File: src/rtl/ufd_trig_pkg.sv
// Shared encodings for the transmit trigger family: operating modes, sequencer
// states and the nominal clock tick.
package ufd_trig_pkg;

  typedef enum logic [1:0] {
    MODE_CONT   = 2'd0,
    MODE_SINGLE = 2'd1,
    MODE_BURST  = 2'd2,
    MODE_RSVD   = 2'd3
  } mode_e;

  typedef enum logic [1:0] {
    ST_IDLE = 2'd0,
    ST_RUN  = 2'd1,
    ST_LAST = 2'd2
  } state_e;

  localparam int unsigned TICK_NS = 20;

endpackage

File: src/rtl/trig_chan.sv
// One trigger channel: compares the shot counter against this channel's
// delay/width window and registers the result onto the pulser output.
module trig_chan
  import ufd_trig_pkg::*;
#(
  parameter int CNT_W = 24,
  parameter int PW_W  = 10,
  parameter int DLY_W = 12
) (
  input  logic             clk,
  input  logic             rst,
  input  logic             active,
  input  logic             en,
  input  logic [CNT_W-1:0] cnt,
  input  logic [DLY_W-1:0] delay,
  input  logic [PW_W-1:0]  width,
  output logic             trig
);

  logic [CNT_W:0] cnt_x;
  logic [CNT_W:0] win_lo;
  logic [CNT_W:0] win_hi;

  // One extra bit keeps delay + width from wrapping near the top of the range.
  always_comb begin
    cnt_x  = (CNT_W+1)'(cnt);
    win_lo = (CNT_W+1)'(delay);
    win_hi = win_lo + (CNT_W+1)'(width);
  end

  always_ff @(posedge clk or posedge rst) begin
    if (rst) trig <= 1'b0;
    else     trig <= active && en && (cnt_x >= win_lo) && (cnt_x < win_hi);
  end

endmodule

File: src/rtl/trig_pulse_gen_mc.sv
// Multi-channel PRF timebase: sequencer FSM, period counter, config validation
// and shadow registers, driving NUM_CH delayed/width-programmable triggers.
module trig_pulse_gen_mc
  import ufd_trig_pkg::*;
#(
  parameter int NUM_CH  = 4,
  parameter int CNT_W   = 24,
  parameter int PW_W    = 10,
  parameter int DLY_W   = 12,
  parameter int BURST_W = 8,
  parameter int SHOT_W  = 16
) (
  input  logic                    clk,
  input  logic                    rst,
  input  logic                    start,
  input  logic                    stop,
  input  logic [1:0]              cfg_mode,
  input  logic [CNT_W-1:0]        cfg_period,
  input  logic [PW_W-1:0]         cfg_width,
  input  logic [NUM_CH*DLY_W-1:0] cfg_delay,
  input  logic [BURST_W-1:0]      cfg_burst,
  input  logic [NUM_CH-1:0]       ch_en,
  output logic [NUM_CH-1:0]       trig_out,
  output logic                    sync_out,
  output logic                    busy,
  output logic [SHOT_W-1:0]       shot_cnt,
  output logic                    cfg_err
);

  state_e                    state, state_nxt;
  logic [CNT_W-1:0]          cnt, cnt_nxt;
  logic [SHOT_W-1:0]         shot_nxt, shot_inc;
  logic                      err_nxt, load_cfg, live_ok, active, last_tick;

  mode_e                     mode_sh;
  logic [CNT_W-1:0]          period_sh;
  logic [PW_W-1:0]           width_sh;
  logic [NUM_CH*DLY_W-1:0]   delay_sh;
  logic [BURST_W-1:0]        burst_sh;
  logic [NUM_CH-1:0]         en_sh;

  // Live config check; every enabled channel's window must fit inside the period.
  always_comb begin
    live_ok = (mode_e'(cfg_mode) != MODE_RSVD) && (cfg_width != '0) &&
              (cfg_period >= CNT_W'(2)) &&
              !((mode_e'(cfg_mode) == MODE_BURST) && (cfg_burst == '0));
    for (int k = 0; k < NUM_CH; k++) begin
      if (ch_en[k] && (((CNT_W+1)'(cfg_delay[k*DLY_W +: DLY_W]) + (CNT_W+1)'(cfg_width)) >
                       (CNT_W+1)'(cfg_period)))
        live_ok = 1'b0;
    end
  end

  assign active    = (state != ST_IDLE);
  assign last_tick = (cnt == period_sh - CNT_W'(1));
  assign shot_inc  = shot_cnt + SHOT_W'(1);

  // NOTE: every always_comb output gets a default first so no path leaves it unassigned (no latch).
  always_comb begin
    state_nxt = state;
    cnt_nxt   = cnt;
    shot_nxt  = shot_cnt;
    err_nxt   = cfg_err;
    load_cfg  = 1'b0;
    unique case (state)
      ST_IDLE: begin
        if (start && !stop) begin
          if (live_ok) begin
            err_nxt   = 1'b0;
            load_cfg  = 1'b1;
            cnt_nxt   = '0;
            shot_nxt  = '0;
            state_nxt = (mode_e'(cfg_mode) == MODE_SINGLE) ? ST_LAST : ST_RUN;
          end else begin
            err_nxt = 1'b1;
          end
        end
      end
      ST_RUN: begin
        cnt_nxt  = last_tick ? '0 : cnt + CNT_W'(1);
        load_cfg = last_tick && live_ok;
        if (cnt == '0) begin
          shot_nxt = shot_inc;
          if ((mode_sh == MODE_SINGLE) ||
              ((mode_sh == MODE_BURST) && (shot_inc == SHOT_W'(burst_sh))))
            state_nxt = ST_LAST;
        end
        if (stop) state_nxt = ST_LAST;
      end
      ST_LAST: begin
        cnt_nxt = last_tick ? '0 : cnt + CNT_W'(1);
        if (cnt == '0) shot_nxt = shot_inc;
        if (last_tick) state_nxt = ST_IDLE;
      end
      default: state_nxt = ST_IDLE;
    endcase
  end

  // NOTE: sequential state uses non-blocking assignments so every register samples pre-edge values.
  always_ff @(posedge clk or posedge rst) begin
    if (rst) begin
      state    <= ST_IDLE;
      cnt      <= '0;
      shot_cnt <= '0;
      cfg_err  <= 1'b0;
      sync_out <= 1'b0;
      busy     <= 1'b0;
    end else begin
      state    <= state_nxt;
      cnt      <= cnt_nxt;
      shot_cnt <= shot_nxt;
      cfg_err  <= err_nxt;
      sync_out <= active && (cnt == '0);
      busy     <= active;
    end
  end

  // NOTE: shadow registers are few flops, so they are reset too; nothing reads stale X after reset.
  always_ff @(posedge clk or posedge rst) begin
    if (rst) begin
      mode_sh   <= MODE_CONT;
      period_sh <= '0;
      width_sh  <= '0;
      delay_sh  <= '0;
      burst_sh  <= '0;
      en_sh     <= '0;
    end else if (load_cfg) begin
      mode_sh   <= mode_e'(cfg_mode);
      period_sh <= cfg_period;
      width_sh  <= cfg_width;
      delay_sh  <= cfg_delay;
      burst_sh  <= cfg_burst;
      en_sh     <= ch_en;
    end
  end

  for (genvar k = 0; k < NUM_CH; k++) begin : g_ch
    trig_chan #(
      .CNT_W (CNT_W),
      .PW_W  (PW_W),
      .DLY_W (DLY_W)
    ) u_chan (
      .clk    (clk),
      .rst    (rst),
      .active (active),
      .en     (en_sh[k]),
      .cnt    (cnt),
      .delay  (delay_sh[k*DLY_W +: DLY_W]),
      .width  (width_sh),
      .trig   (trig_out[k])
    );
  end

endmodule

File: config.mk
export PLATFORM = asap7
export DESIGN_NAME = trig_pulse_gen_mc
export DESIGN_NICKNAME = d
export VERILOG_FILES = /design/src/rtl/ufd_trig_pkg.sv /design/src/rtl/trig_chan.sv /design/src/rtl/trig_pulse_gen_mc.sv
export SDC_FILE = /design/constraint.sdc
export NUM_CORES = 1
export LEC_CHECK = 0
export ABC_CLOCK_PERIOD_IN_PS = 770
export BUFFER_PORTS_ARGS = -buffer_cell BUFx2_ASAP7_75t_R
export CORE_MARGIN = 1.2
export CORE_UTILIZATION = 55
export CORNER = TC
export CTS_CLUSTER_SIZE = 12
export DETAILED_ROUTE_END_ITERATION = 8
export GPL_ROUTABILITY_DRIVEN = 0
export MAX_ROUTING_LAYER = M5
export PLACE_DENSITY = 0.77
export SLEW_MARGIN = 10
export SYNTH_ARGS = -nofsm -noshare
export SYNTH_HDL_FRONTEND = slang
export SYNTH_SLANG_ARGS = --single-unit
File: constraint.sdc
# times in ps, capacitances in fF
create_clock -name clk -period 770 [get_ports clk]
set_input_delay 77 -clock clk [delete_from_list [all_inputs] [get_ports clk]]
set_output_delay 77 -clock clk [all_outputs]
set_load 2 [all_outputs]
==> out/qor.yml, run 1 <==
cp_top_family: "compound AO/OA/AOI/OAI gates"
clockRootBuffer: "BUFx4"
hold_buffers: 0
n_fill_cell: 2096
tightest_slew_ps: 302.1
io_pins: 123
hold_viol_final: 0
max_freq_ghz: 1.434
min_period_over_period_pct: 90.60
ys_types: 43
worst-path-max-fanout: 9
swShare_pct: 35.32
cp_common_cell: "FAx1"
power_frac_comb_pct: 32.1
required_ps: 848
synth.yosys.seq_area_share_pct: 24.77
ys_warn_count: 1
ys_ff_latch: 145
grt_pass1_vias: 15320
finalMaxSlewViolations: 0
critPathKind: "flop to flop"
grt_first_pass_wirelength_um: 8015
initialDrtViolationCount: 483
core_um2: 394.9
placed_area_um2: 234.2
dieHeight_um: 22.48
hp-class: "input pin to flop"
gr-total-overflow: 0
dr.pass1.iters: 5
async_flop_share_pct: 100.0
internal-power_w: 0.0003313
fin_util_pct: 60.67
grt_max_degree: 92
final_nets: 2037
cts_buffer_depth: 2
insertion_delay_ps: 87
synth_flop_cell: "DFFASRHQNx1"
htree_levels: 4
cap_violations: 0
routedWlPerCell_um: 2.521
vias: 17050
grt.total_usage_pct: 15.98
rsz0062_at_grt: "no"
port_buffers: 122
status: "finished, final reports clean"
num_antenna_cells: 0
finalSetupViolations: 0
period_needed_ps: 697.6
placementRows: 73
postCtsResizedCells: 0
critPathMaxStageDelay_ps: 93
cp_data_arrival_time_ps: 776
syn-cell-area_um2: 221.9
timing.hold.ws_ps: 12.14
area_delta_synth_final_pct: 7.985
cp_cell_sequence: "OR2x2, FAx1, INVx1, FAx1, INVx1, FAx1, INVx1, FAx1, INVx1, FAx1, INVx1, FAx1, XNOR2x2, XNOR2x2, AO22x1, OA222x2, OA222x2, OR3x1, AO21x1, AO32x1, OA211x2"
numCtsBuffers: 17
cts_tree: "built"
syn_avg_cell_area_um2: 0.1286
start_util_pct: 56.19
end_kind: "flop"
power_density_nw_per_um2: 2139
p_leak_nw: 214.1
seqPwrFrac_pct: 26.1
cts_sinks: 145
postCtsSetupBuffers: 0
critPathBufInv: 5
vias_per_cell: 8.238
setup_tns_ps: 0
dieArea_um2: 505.5
pwr-share-clk_pct: 41.8
dp_hpwl_um: 4069
critPathLaunchType: "flop"
slew_headroom_pct: 5.585
path_clk_slew_ps: 18
die_w_um: 22.48
wirelength_um: 5216
drive_gt1_share_pct: 41.76
antenna_left: 0
final_cell_area_um2: 239.6
syn_inst: 1725
slowest_stage: "DFFASRHQNx1"
ir_drop_v: 0.001144
drc_errors: 0
clock_skew_ps: 6.607
switching_power_w: 0.0001810
==> area by class of cell <==
type                    count  area [um2]  share of cell area [%]
tie cells                 145       6.342                   2.647
clock inverters             9       1.064                  0.4443
multi-input cells        1270       149.8                   62.52
flip-flops and latches    145       54.97                   22.94
repair buffers            137       10.37                   4.327
inverters                 194       8.529                   3.560
well taps                 146       4.257                   1.777
clock buffers              23       4.272                   1.783
==> final timing paths <==
check	cells after the start	from	to	slack (ps)
hold / removal	2	cfg_burst[4]	burst_sh[4]$_DFFE_PP0P_	12
setup reg to reg	21	width_sh[0]$_DFFE_PP0P_	g_ch[2].u_chan.trig$_DFF_PP0_	72
hold reg to reg	2	en_sh[1]$_DFFE_PP0P_	g_ch[1].u_chan.trig$_DFF_PP0_	69
setup / recovery	21	width_sh[0]$_DFFE_PP0P_	g_ch[2].u_chan.trig$_DFF_PP0_	72
max in group asynchronous	4	rst	delay_sh[12]$_DFFE_PP0P_	547
min in group asynchronous	3	rst	busy$_DFF_PP0_	19
==> cells in the mapped netlist, types with 22 or more instances <==
library cell	count	area share, %
AND2x2	55	2.2
OA21x2	147	6.8
AO22x1	22	1.3
OR3x1	48	1.9
AO21x1	157	6.2
OR4x1	31	1.4
OA211x2	49	2.6
INVx1	194	3.8
OAI21x1	45	2.4
AO221x1	30	2.0
XOR2x2	64	4.6
AOI21x1	29	1.5
NAND2x1	51	2.0
DFFASRHQNx1	145	25
FAx1	27	2.5
AND4x1	45	2.1
OR2x2	44	1.7
AND3x1	64	2.5
BUFx2	105	3.5
XNOR2x2	126	9.1
MAJx2	105	6.2
NOR2x1	35	1.4
==> power groups by stage <==
stage,registers (W),clock network (W),logic (W)
final,0.000134,0.000214,0.000164
after global routing,0.000134,0.000222,0.000171
after CTS,0.000134,0.000215,0.000163
after detailed placement,0.000137,0,0.000163
after global placement,0.000137,0,0.000161
after floorplan,0.000138,0,0.000136
==> kinds of logic (layout without fill, tap and decap cells) <==
group                      Yosys count  after routing  share of synthesized area [%]
and+or+nand+nor                    404            404                          17.12
buffers and inverters              309            363                          7.695
adders and majority gates          132            132                          8.694
other                                1            145                        0.01971
AOI/OAI and AO/OA                  544            544                          27.96
DFF                                145            145                          24.77
xor gates and xnor gates           190            190                          13.73
==> cells in the final DEF, fill, tap and decap left out, types with 5 or more instances in the layout <==
master,n
TIEHIx1,145
OR2x2,44
AO211x2,8
BUFx2,125
AND3x1,64
MAJx2,105
AO22x1,22
XNOR2x2,126
AOI21x1,29
OA21x2,147
AO32x1,8
OA31x2,10
BUFx3,11
NAND3x1,5
AO221x1,30
BUFx10,18
AO21x1,157
XOR2x2,64
NOR2x1,35
OA211x2,49
AOI211x1,9
OA22x2,10
NAND2x1,51
INVx1,193
OR3x1,48
AND4x1,45
FAx1,27
AND2x2,55
AND5x1,12
OR4x1,31
NOR3x1,10
DFFASRHQNx1,145
OAI21x1,45
==> through the flow <==
stage          setup slack (ps)  power [W]  instances
6_report                  72.41  0.0005125       2069
5_1_grt                   47.53  0.0005264       2069
4_1_cts                   77.94  0.0005124       2068
3_5_place_dp              55.79  0.0003004       2036
3_3_place_gp              61.94  0.0002987       2036
2_1_floorplan             81.89  0.0002736       1869
==> metal layers <==
layer  vias to the layer above  GRT usage [%]  wire length [um]
M1                        6241              -                 -
M2                        9513          29.33              1829
M3                        1170          25.72              2668
M4                         121          1.757               581
M5                           0          2.699               137
M6                           0              -                 0
M7                           -              -                 0
==> flip-flops by register name, indices dropped and copies added (netlist names) <==
register and count:
g_ch.u_chan.trig 4, busy 1, burst_sh 8, width_sh 10, mode_sh 2, delay_sh 48, sync_out 1, cfg_err 1
cnt 24, shot_cnt 16, state 2, period_sh 24, en_sh 4
(Power assumes the default switching activity.)
==> run 2, diff against run 1 <==
- CORE_ASPECT_RATIO: unset -> 1.2
- CTS_BUF_LIST: unset -> BUFx4_ASAP7_75t_R BUFx8_ASAP7_75t_R BUFx16f_ASAP7_75t_R
==> out/qor.yml, run 2 (same netlist as run 1, synthesis figures left out) <==
required_ps: 841  # was 848 ps
cts_sinks: 145  # unchanged
critPathLaunchType: "flop"  # unchanged
wirelength_um: 5188  # was 5216 um
hp-class: "input pin to flop"  # unchanged
clock_skew_ps: 7.440  # was 6.607 ps
wl_m3_um: 2823  # was 2668 um
vias: 16770  # was 17050
timing.rr.end: "g_ch[2].u_chan.trig$_DFF_PP0_"  # unchanged
initialDrtViolationCount: 447  # was 483
placementRows: 80  # was 73
core_um2: 394.2  # was 394.9 um2
dr.pass1.iters: 4  # was 5
status: "finished, final reports clean"  # unchanged
min_period_over_period_pct: 90.96  # was 90.60%
largest_reg_flops: 48  # unchanged
io_pins: 123  # unchanged
insertion_delay_ps: 80  # was 87 ps
route.m4.wl_um: 512  # was 581 um
ir_drop_v: 0.001807  # was 0.001144 V
drc_errors: 0  # unchanged
hold_viol_final: 0  # unchanged
r2r-start: "width_sh[0]$_DFFE_PP0P_"  # unchanged
wl_m2_um: 1732  # was 1829 um
grt_max_degree: 96  # was 92
antenna_left: 0  # unchanged
cp-startpoint: "width_sh[0]$_DFFE_PP0P_"  # unchanged
layout_commonest_cell: "INVx1"  # unchanged
placed_area_um2: 234.6  # was 234.2 um2
clockRootBuffer: "BUFx8"  # was BUFx4
start_util_pct: 56.28  # was 56.19%
dieArea_um2: 505.9  # was 505.5 um2
final_nets: 2037  # unchanged
end_kind: "flop"  # unchanged
num_antenna_cells: 0  # unchanged
rsz0062_at_grt: "no"  # unchanged
final_cell_area_um2: 241.8  # was 239.6 um2
setup_tns_ps: 0  # unchanged
cts_tree: "built"  # unchanged
cp_data_arrival_time_ps: 771  # was 776 ps
top_regs: "delay_sh: 48 flops, cnt: 24 flops, period_sh: 24 flops"  # unchanged
grt_pass1_vias: 15470  # was 15320
worst-path-max-fanout: 9  # unchanged
layout_common_cells: "INVx1 (193), AO21x1 (157), OA21x2 (147)"  # unchanged
dp_hpwl_um: 4090  # was 4069 um
tightest_slew_ps: 218.6  # was 302.1 ps
grt.total_usage_pct: 15.96  # was 15.98%
highest_layer: "M5"  # unchanged
postCtsResizedCells: 0  # unchanged
routedWlPerCell_um: 2.492  # was 2.521 um
power_density_nw_per_um2: 2367  # was 2139 nW/um2
numCtsBuffers: 17  # unchanged
finalMaxSlewViolations: 0  # unchanged
drive_gt1_share_pct: 41.73  # was 41.76%
largest-register: "delay_sh"  # unchanged
grt_first_pass_wirelength_um: 7985  # was 8015 um
path_clk_slew_ps: 14  # was 18 ps
reg2reg_depth: 21  # unchanged
worst_slack_ps: 69.58  # was 72.41 ps
p_leak_nw: 217.0  # was 214.1 nW
postCtsSetupBuffers: 0  # unchanged
vias_per_cell: 8.054  # was 8.238
die_w_um: 20.73  # was 22.48 um
dpl_worst_slack_ps: 59.30  # was 55.79 ps
dieHeight_um: 24.40  # was 22.48 um
area_delta_synth_final_pct: 8.983  # was 7.985%
hold_buffers: 0  # unchanged
cap_violations: 0  # unchanged
htree_levels: 4  # unchanged
worstSetupEndpoint: "g_ch[2].u_chan.trig$_DFF_PP0_"  # unchanged
period_needed_ps: 700.4  # was 697.6 ps
n_fill_cell: 2066  # was 2096
gr-total-overflow: 0  # unchanged
max_freq_ghz: 1.428  # was 1.434 GHz
cts_buffer_depth: 2  # unchanged
critPathKind: "flop to flop"  # unchanged
port_buffers: 122  # unchanged
finalSetupViolations: 0  # unchanged
rrSetupSlack_ps: 70  # was 72 ps
slew_headroom_pct: 31.68  # was 5.585%
-- run 2: changes by cell type in the layout (fill, tap and decap cells not counted) --
cell,previous run,this run
BUFx10,18,0
INVx4,3,5
BUFx3,11,13
INVx6,1,2
BUFx6f,3,2
CKINVDCx6p67,0,1
BUFx16f,0,16
BUFx4,1,0
BUFx2,125,122
-- run 2: routing by layer --
layer | up-vias | track usage, %
M7 | - | -
M5 | 0 | 2.279
M6 | 0 | -
M3 | 1006 | 27.89
M4 | 91 | 2.394
M1 | 6239 | -
M2 | 9433 | 26.43
-- run 2: final cells by class --
type / instances / area (um2) / area share (%)
Clock buffer: 18 / 5.482 / 2.267
Clock inverter: 13 / 1.706 / 0.7055
Inverter: 194 / 8.529 / 3.527
Multi-Input combinational cell: 1270 / 149.8 / 61.95
Sequential cell: 145 / 54.97 / 22.73
Tap cell: 160 / 4.666 / 1.930
Tie cell: 145 / 6.342 / 2.623
Timing Repair Buffer: 137 / 10.32 / 4.269
-- run 2: metrics by stage --
| stage | std cells | power, W | utilization [%] | hold slack [ps] |
|---|---|---|---|---|
| 2_1_floorplan | 1869 | 0.0002736 | - | 61.17 |
| 3_3_place_gp | 2051 | 0.0002989 | 59.51 | 69.51 |
| 3_5_place_dp | 2051 | 0.0003007 | 59.51 | 70.78 |
| 4_1_cts | 2082 | 0.0005722 | 61.33 | 17.48 |
| 5_1_grt | 2082 | 0.0005859 | 61.33 | 18.68 |
| 6_report | 2082 | 0.0005724 | 61.33 | 20.84 |
-- run 2: how the worst min path moves through the flow --
stage                                         from  cells past startpoint                  endpoint  slack, ps
after floorplan           period_sh[4]$_DFFE_PP0P_                      1  period_sh[4]$_DFFE_PP0P_         61
after global placement    period_sh[4]$_DFFE_PP0P_                      1  period_sh[4]$_DFFE_PP0P_         70
after detailed placement  period_sh[4]$_DFFE_PP0P_                      1  period_sh[4]$_DFFE_PP0P_         71
after CTS                             cfg_burst[5]                      2   burst_sh[5]$_DFFE_PP0P_         17
after global routing                  cfg_burst[4]                      2   burst_sh[4]$_DFFE_PP0P_         19
final                                 cfg_burst[0]                      2   burst_sh[0]$_DFFE_PP0P_         21
-- run 2: report_power, final --
| group | switching [W] | total [W] | internal (W) |
|---|---|---|---|
| combinational | 0.0000860 | 0.000165 | 0.0000784 |
| clock | 0.000113 | 0.000274 | 0.000160 |
| sequential | 0 | 0.000134 | 0.000134 |
| total | 0.000199 | 0.000572 | 0.000373 |
-- run 2: worst max-delay path, cell delays in order (launching register included) --
cell,delay (ps)
DFFASRHQNx1,92
OR2x2,38
FAx1,22
INVx1,21
FAx1,25
INVx1,21
FAx1,24
INVx1,21
FAx1,24
INVx1,20
FAx1,24
INVx1,28
FAx1,40
XNOR2x2,48
XNOR2x2,27
AO22x1,26
OA222x2,31
OA222x2,34
OR3x1,32
AO21x1,23
AO32x1,31
OA211x2,36
==> run 3, diff against run 2 <==
--- a/config.mk
+++ b/config.mk
@@ -19,2 +19,3 @@
 export PLACE_DENSITY = 0.77
+export SETUP_SLACK_MARGIN = 40.0
 export SLEW_MARGIN = 10
==> constraint.sdc (replaced) <==
# times in ps, capacitances in fF
create_clock -name clk -period 770 [get_ports clk]
set_input_delay 38.5 -clock clk [delete_from_list [all_inputs] [get_ports clk]]
set_output_delay 38.5 -clock clk [all_outputs]
set_load 2 [all_outputs]
==> out/qor.yml, run 3 (same netlist as run 1, synthesis figures left out) <==
required_ps: 841  # about the same
critPathLaunchType: "flop"  # unchanged
final_nets: 2136  # was 2037
placementRows: 80  # unchanged
drive_gt1_share_pct: 44.61  # was 41.73%
htree_levels: 4  # unchanged
initialDrtViolationCount: 467  # was 447
final_cell_area_um2: 249.4  # was 241.8 um2
gr-total-overflow: 0  # unchanged
hold_buffers: 87  # was 0
finalSetupViolations: 0  # unchanged
path_clk_slew_ps: 14  # about the same
postCtsSetupBuffers: 0  # unchanged
power_density_nw_per_um2: 2345  # was 2367 nW/um2
max_freq_ghz: 1.444  # was 1.428 GHz
status: "finished, final reports clean"  # unchanged
hp-class: "input pin to flop"  # unchanged
ir_drop_v: 0.002106  # was 0.001807 V
min_period_over_period_pct: 89.96  # was 90.96%
layout_common_cells: "BUFx2 (221), INVx1 (193), AO21x1 (157)"  # was INVx1 (193), AO21x1 (157), OA21x2 (147)
grt.total_usage_pct: 16.16  # was 15.96%
drc_errors: 0  # unchanged
antenna_left: 0  # unchanged
worst-path-max-fanout: 9  # unchanged
cts_sinks: 145  # unchanged
setup_tns_ps: 0  # unchanged
grt_first_pass_wirelength_um: 8079  # was 7985 um
vias: 17510  # was 16770
largest-register: "delay_sh"  # unchanged
postCtsResizedCells: 0  # unchanged
grt_max_degree: 80  # was 96
end_kind: "flop"  # unchanged
clockRootBuffer: "BUFx8"  # unchanged
vias_per_cell: 8.026  # was 8.054
placed_area_um2: 234.5  # was 234.6 um2
layout_commonest_cell: "BUFx2"  # was INVx1
largest_reg_flops: 48  # unchanged
cp-startpoint: "width_sh[0]$_DFFE_PP0P_"  # unchanged
holdCritStartpoint: "cfg_delay[25]"  # was cfg_burst[0]
top_regs: "delay_sh: 48 flops, cnt: 24 flops, period_sh: 24 flops"  # unchanged
holdPathStages: 3  # was 2
num_antenna_cells: 0  # unchanged
period_needed_ps: 692.7  # was 700.4 ps
dp_hpwl_um: 4060  # was 4090 um
dieArea_um2: 505.9  # unchanged
wirelength_um: 5318  # was 5188 um
reg2reg_depth: 21  # unchanged
die_w_um: 20.73  # unchanged
grt_pass1_vias: 15650  # was 15470
core_um2: 394.2  # unchanged
r2r-start: "width_sh[0]$_DFFE_PP0P_"  # unchanged
cts_buffer_depth: 2  # unchanged
clock_skew_ps: 14.94  # was 7.440 ps
port_buffers: 122  # unchanged
io_pins: 123  # unchanged
tightest_slew_ps: 199.0  # was 218.6 ps
critPathKind: "flop to flop"  # unchanged
insertion_delay_ps: 85  # was 80 ps
area_delta_synth_final_pct: 12.39  # was 8.983%
stdcell_count: 2182  # was 2082
hold_viol_final: 0  # unchanged
cp_data_arrival_time_ps: 764  # was 771 ps
p_leak_nw: 224.3  # was 217.0 nW
cap_violations: 0  # unchanged
dr.pass1.iters: 4  # unchanged
place_inst: 2050  # was 2051
routedWlPerCell_um: 2.437  # was 2.492 um
numCtsBuffers: 17  # unchanged
dieHeight_um: 24.40  # unchanged
slew_headroom_pct: 37.81  # was 31.68%
rsz0062_at_grt: "no"  # unchanged
start_util_pct: 56.28  # unchanged
cts_tree: "built"  # unchanged
finalMaxSlewViolations: 0  # unchanged
-- run 3: critical path, cell delays in order, from the launching register on --
cell and delay (ps):
DFFASRHQNx1 90, OR2x2 38, FAx1 21, INVx1 20, FAx1 24, INVx1 20, FAx1 25, INVx1 20
FAx1 23, INVx1 20, FAx1 24, INVx1 27, FAx1 39, XNOR2x2 48, XNOR2x2 27, AO22x1 27
OA222x2 32, OA222x2 35, OR3x1 31, AO21x1 21, AO32x1 30, OA211x2 35
-- run 3: worst paths after layout --
kind / slack (ps) / endpoint
max in group asynchronous: 543 / delay_sh[36]$_DFFE_PP0P_
setup / recovery: 77 / g_ch[2].u_chan.trig$_DFF_PP0_
hold / removal: 0.8 / delay_sh[25]$_DFFE_PP0P_
setup reg to reg: 77 / g_ch[2].u_chan.trig$_DFF_PP0_
hold reg to reg: 69 / cnt[23]$_DFFE_PP0P_
min in group asynchronous: 9 / shot_cnt[14]$_DFFE_PP0P_
-- run 3: layout make-up --
cell class,count,area [um2]
Clock buffer,22,6.036
Clock inverter,10,1.327
Fill cell,2018,144.9
Inverter,194,8.529
Multi-Input combinational cell,1270,149.8
Sequential cell,145,54.97
Tap cell,160,4.666
Tie cell,145,6.342
Timing Repair Buffer,236,17.71
-- run 3: routing by layer --
metal	vias up	track usage (%)	wire [um]
M1	6438	-	-
M6	0	-	0
M5	0	2.630	137
M2	9807	27.35	1759
M4	100	2.516	569
M3	1167	27.45	2851
M7	-	-	0
-- run 3: power by group --
group	leakage, nW	internal [W]	switching [W]
Clock	10.5	0.000171	0.000106
Sequential	22.3	0.000134	0
Combinational	192	0.0000850	0.0000885
Total	224	0.000390	0.000195
-- run 3: metrics by stage --
stage          hold WS (ps)  utilization, %  total power, W  setup slack [ps]
3_3_place_gp          67.06           59.47       0.0002988             84.57
4_1_cts              0.2512           62.95       0.0005838             78.98
5_1_grt             0.02325           63.25       0.0005995             56.09
6_report             0.8115           63.25       0.0005849             77.34
3_5_place_dp          67.40           59.47       0.0003005             80.94
2_1_floorplan         49.17               -       0.0002736             120.4
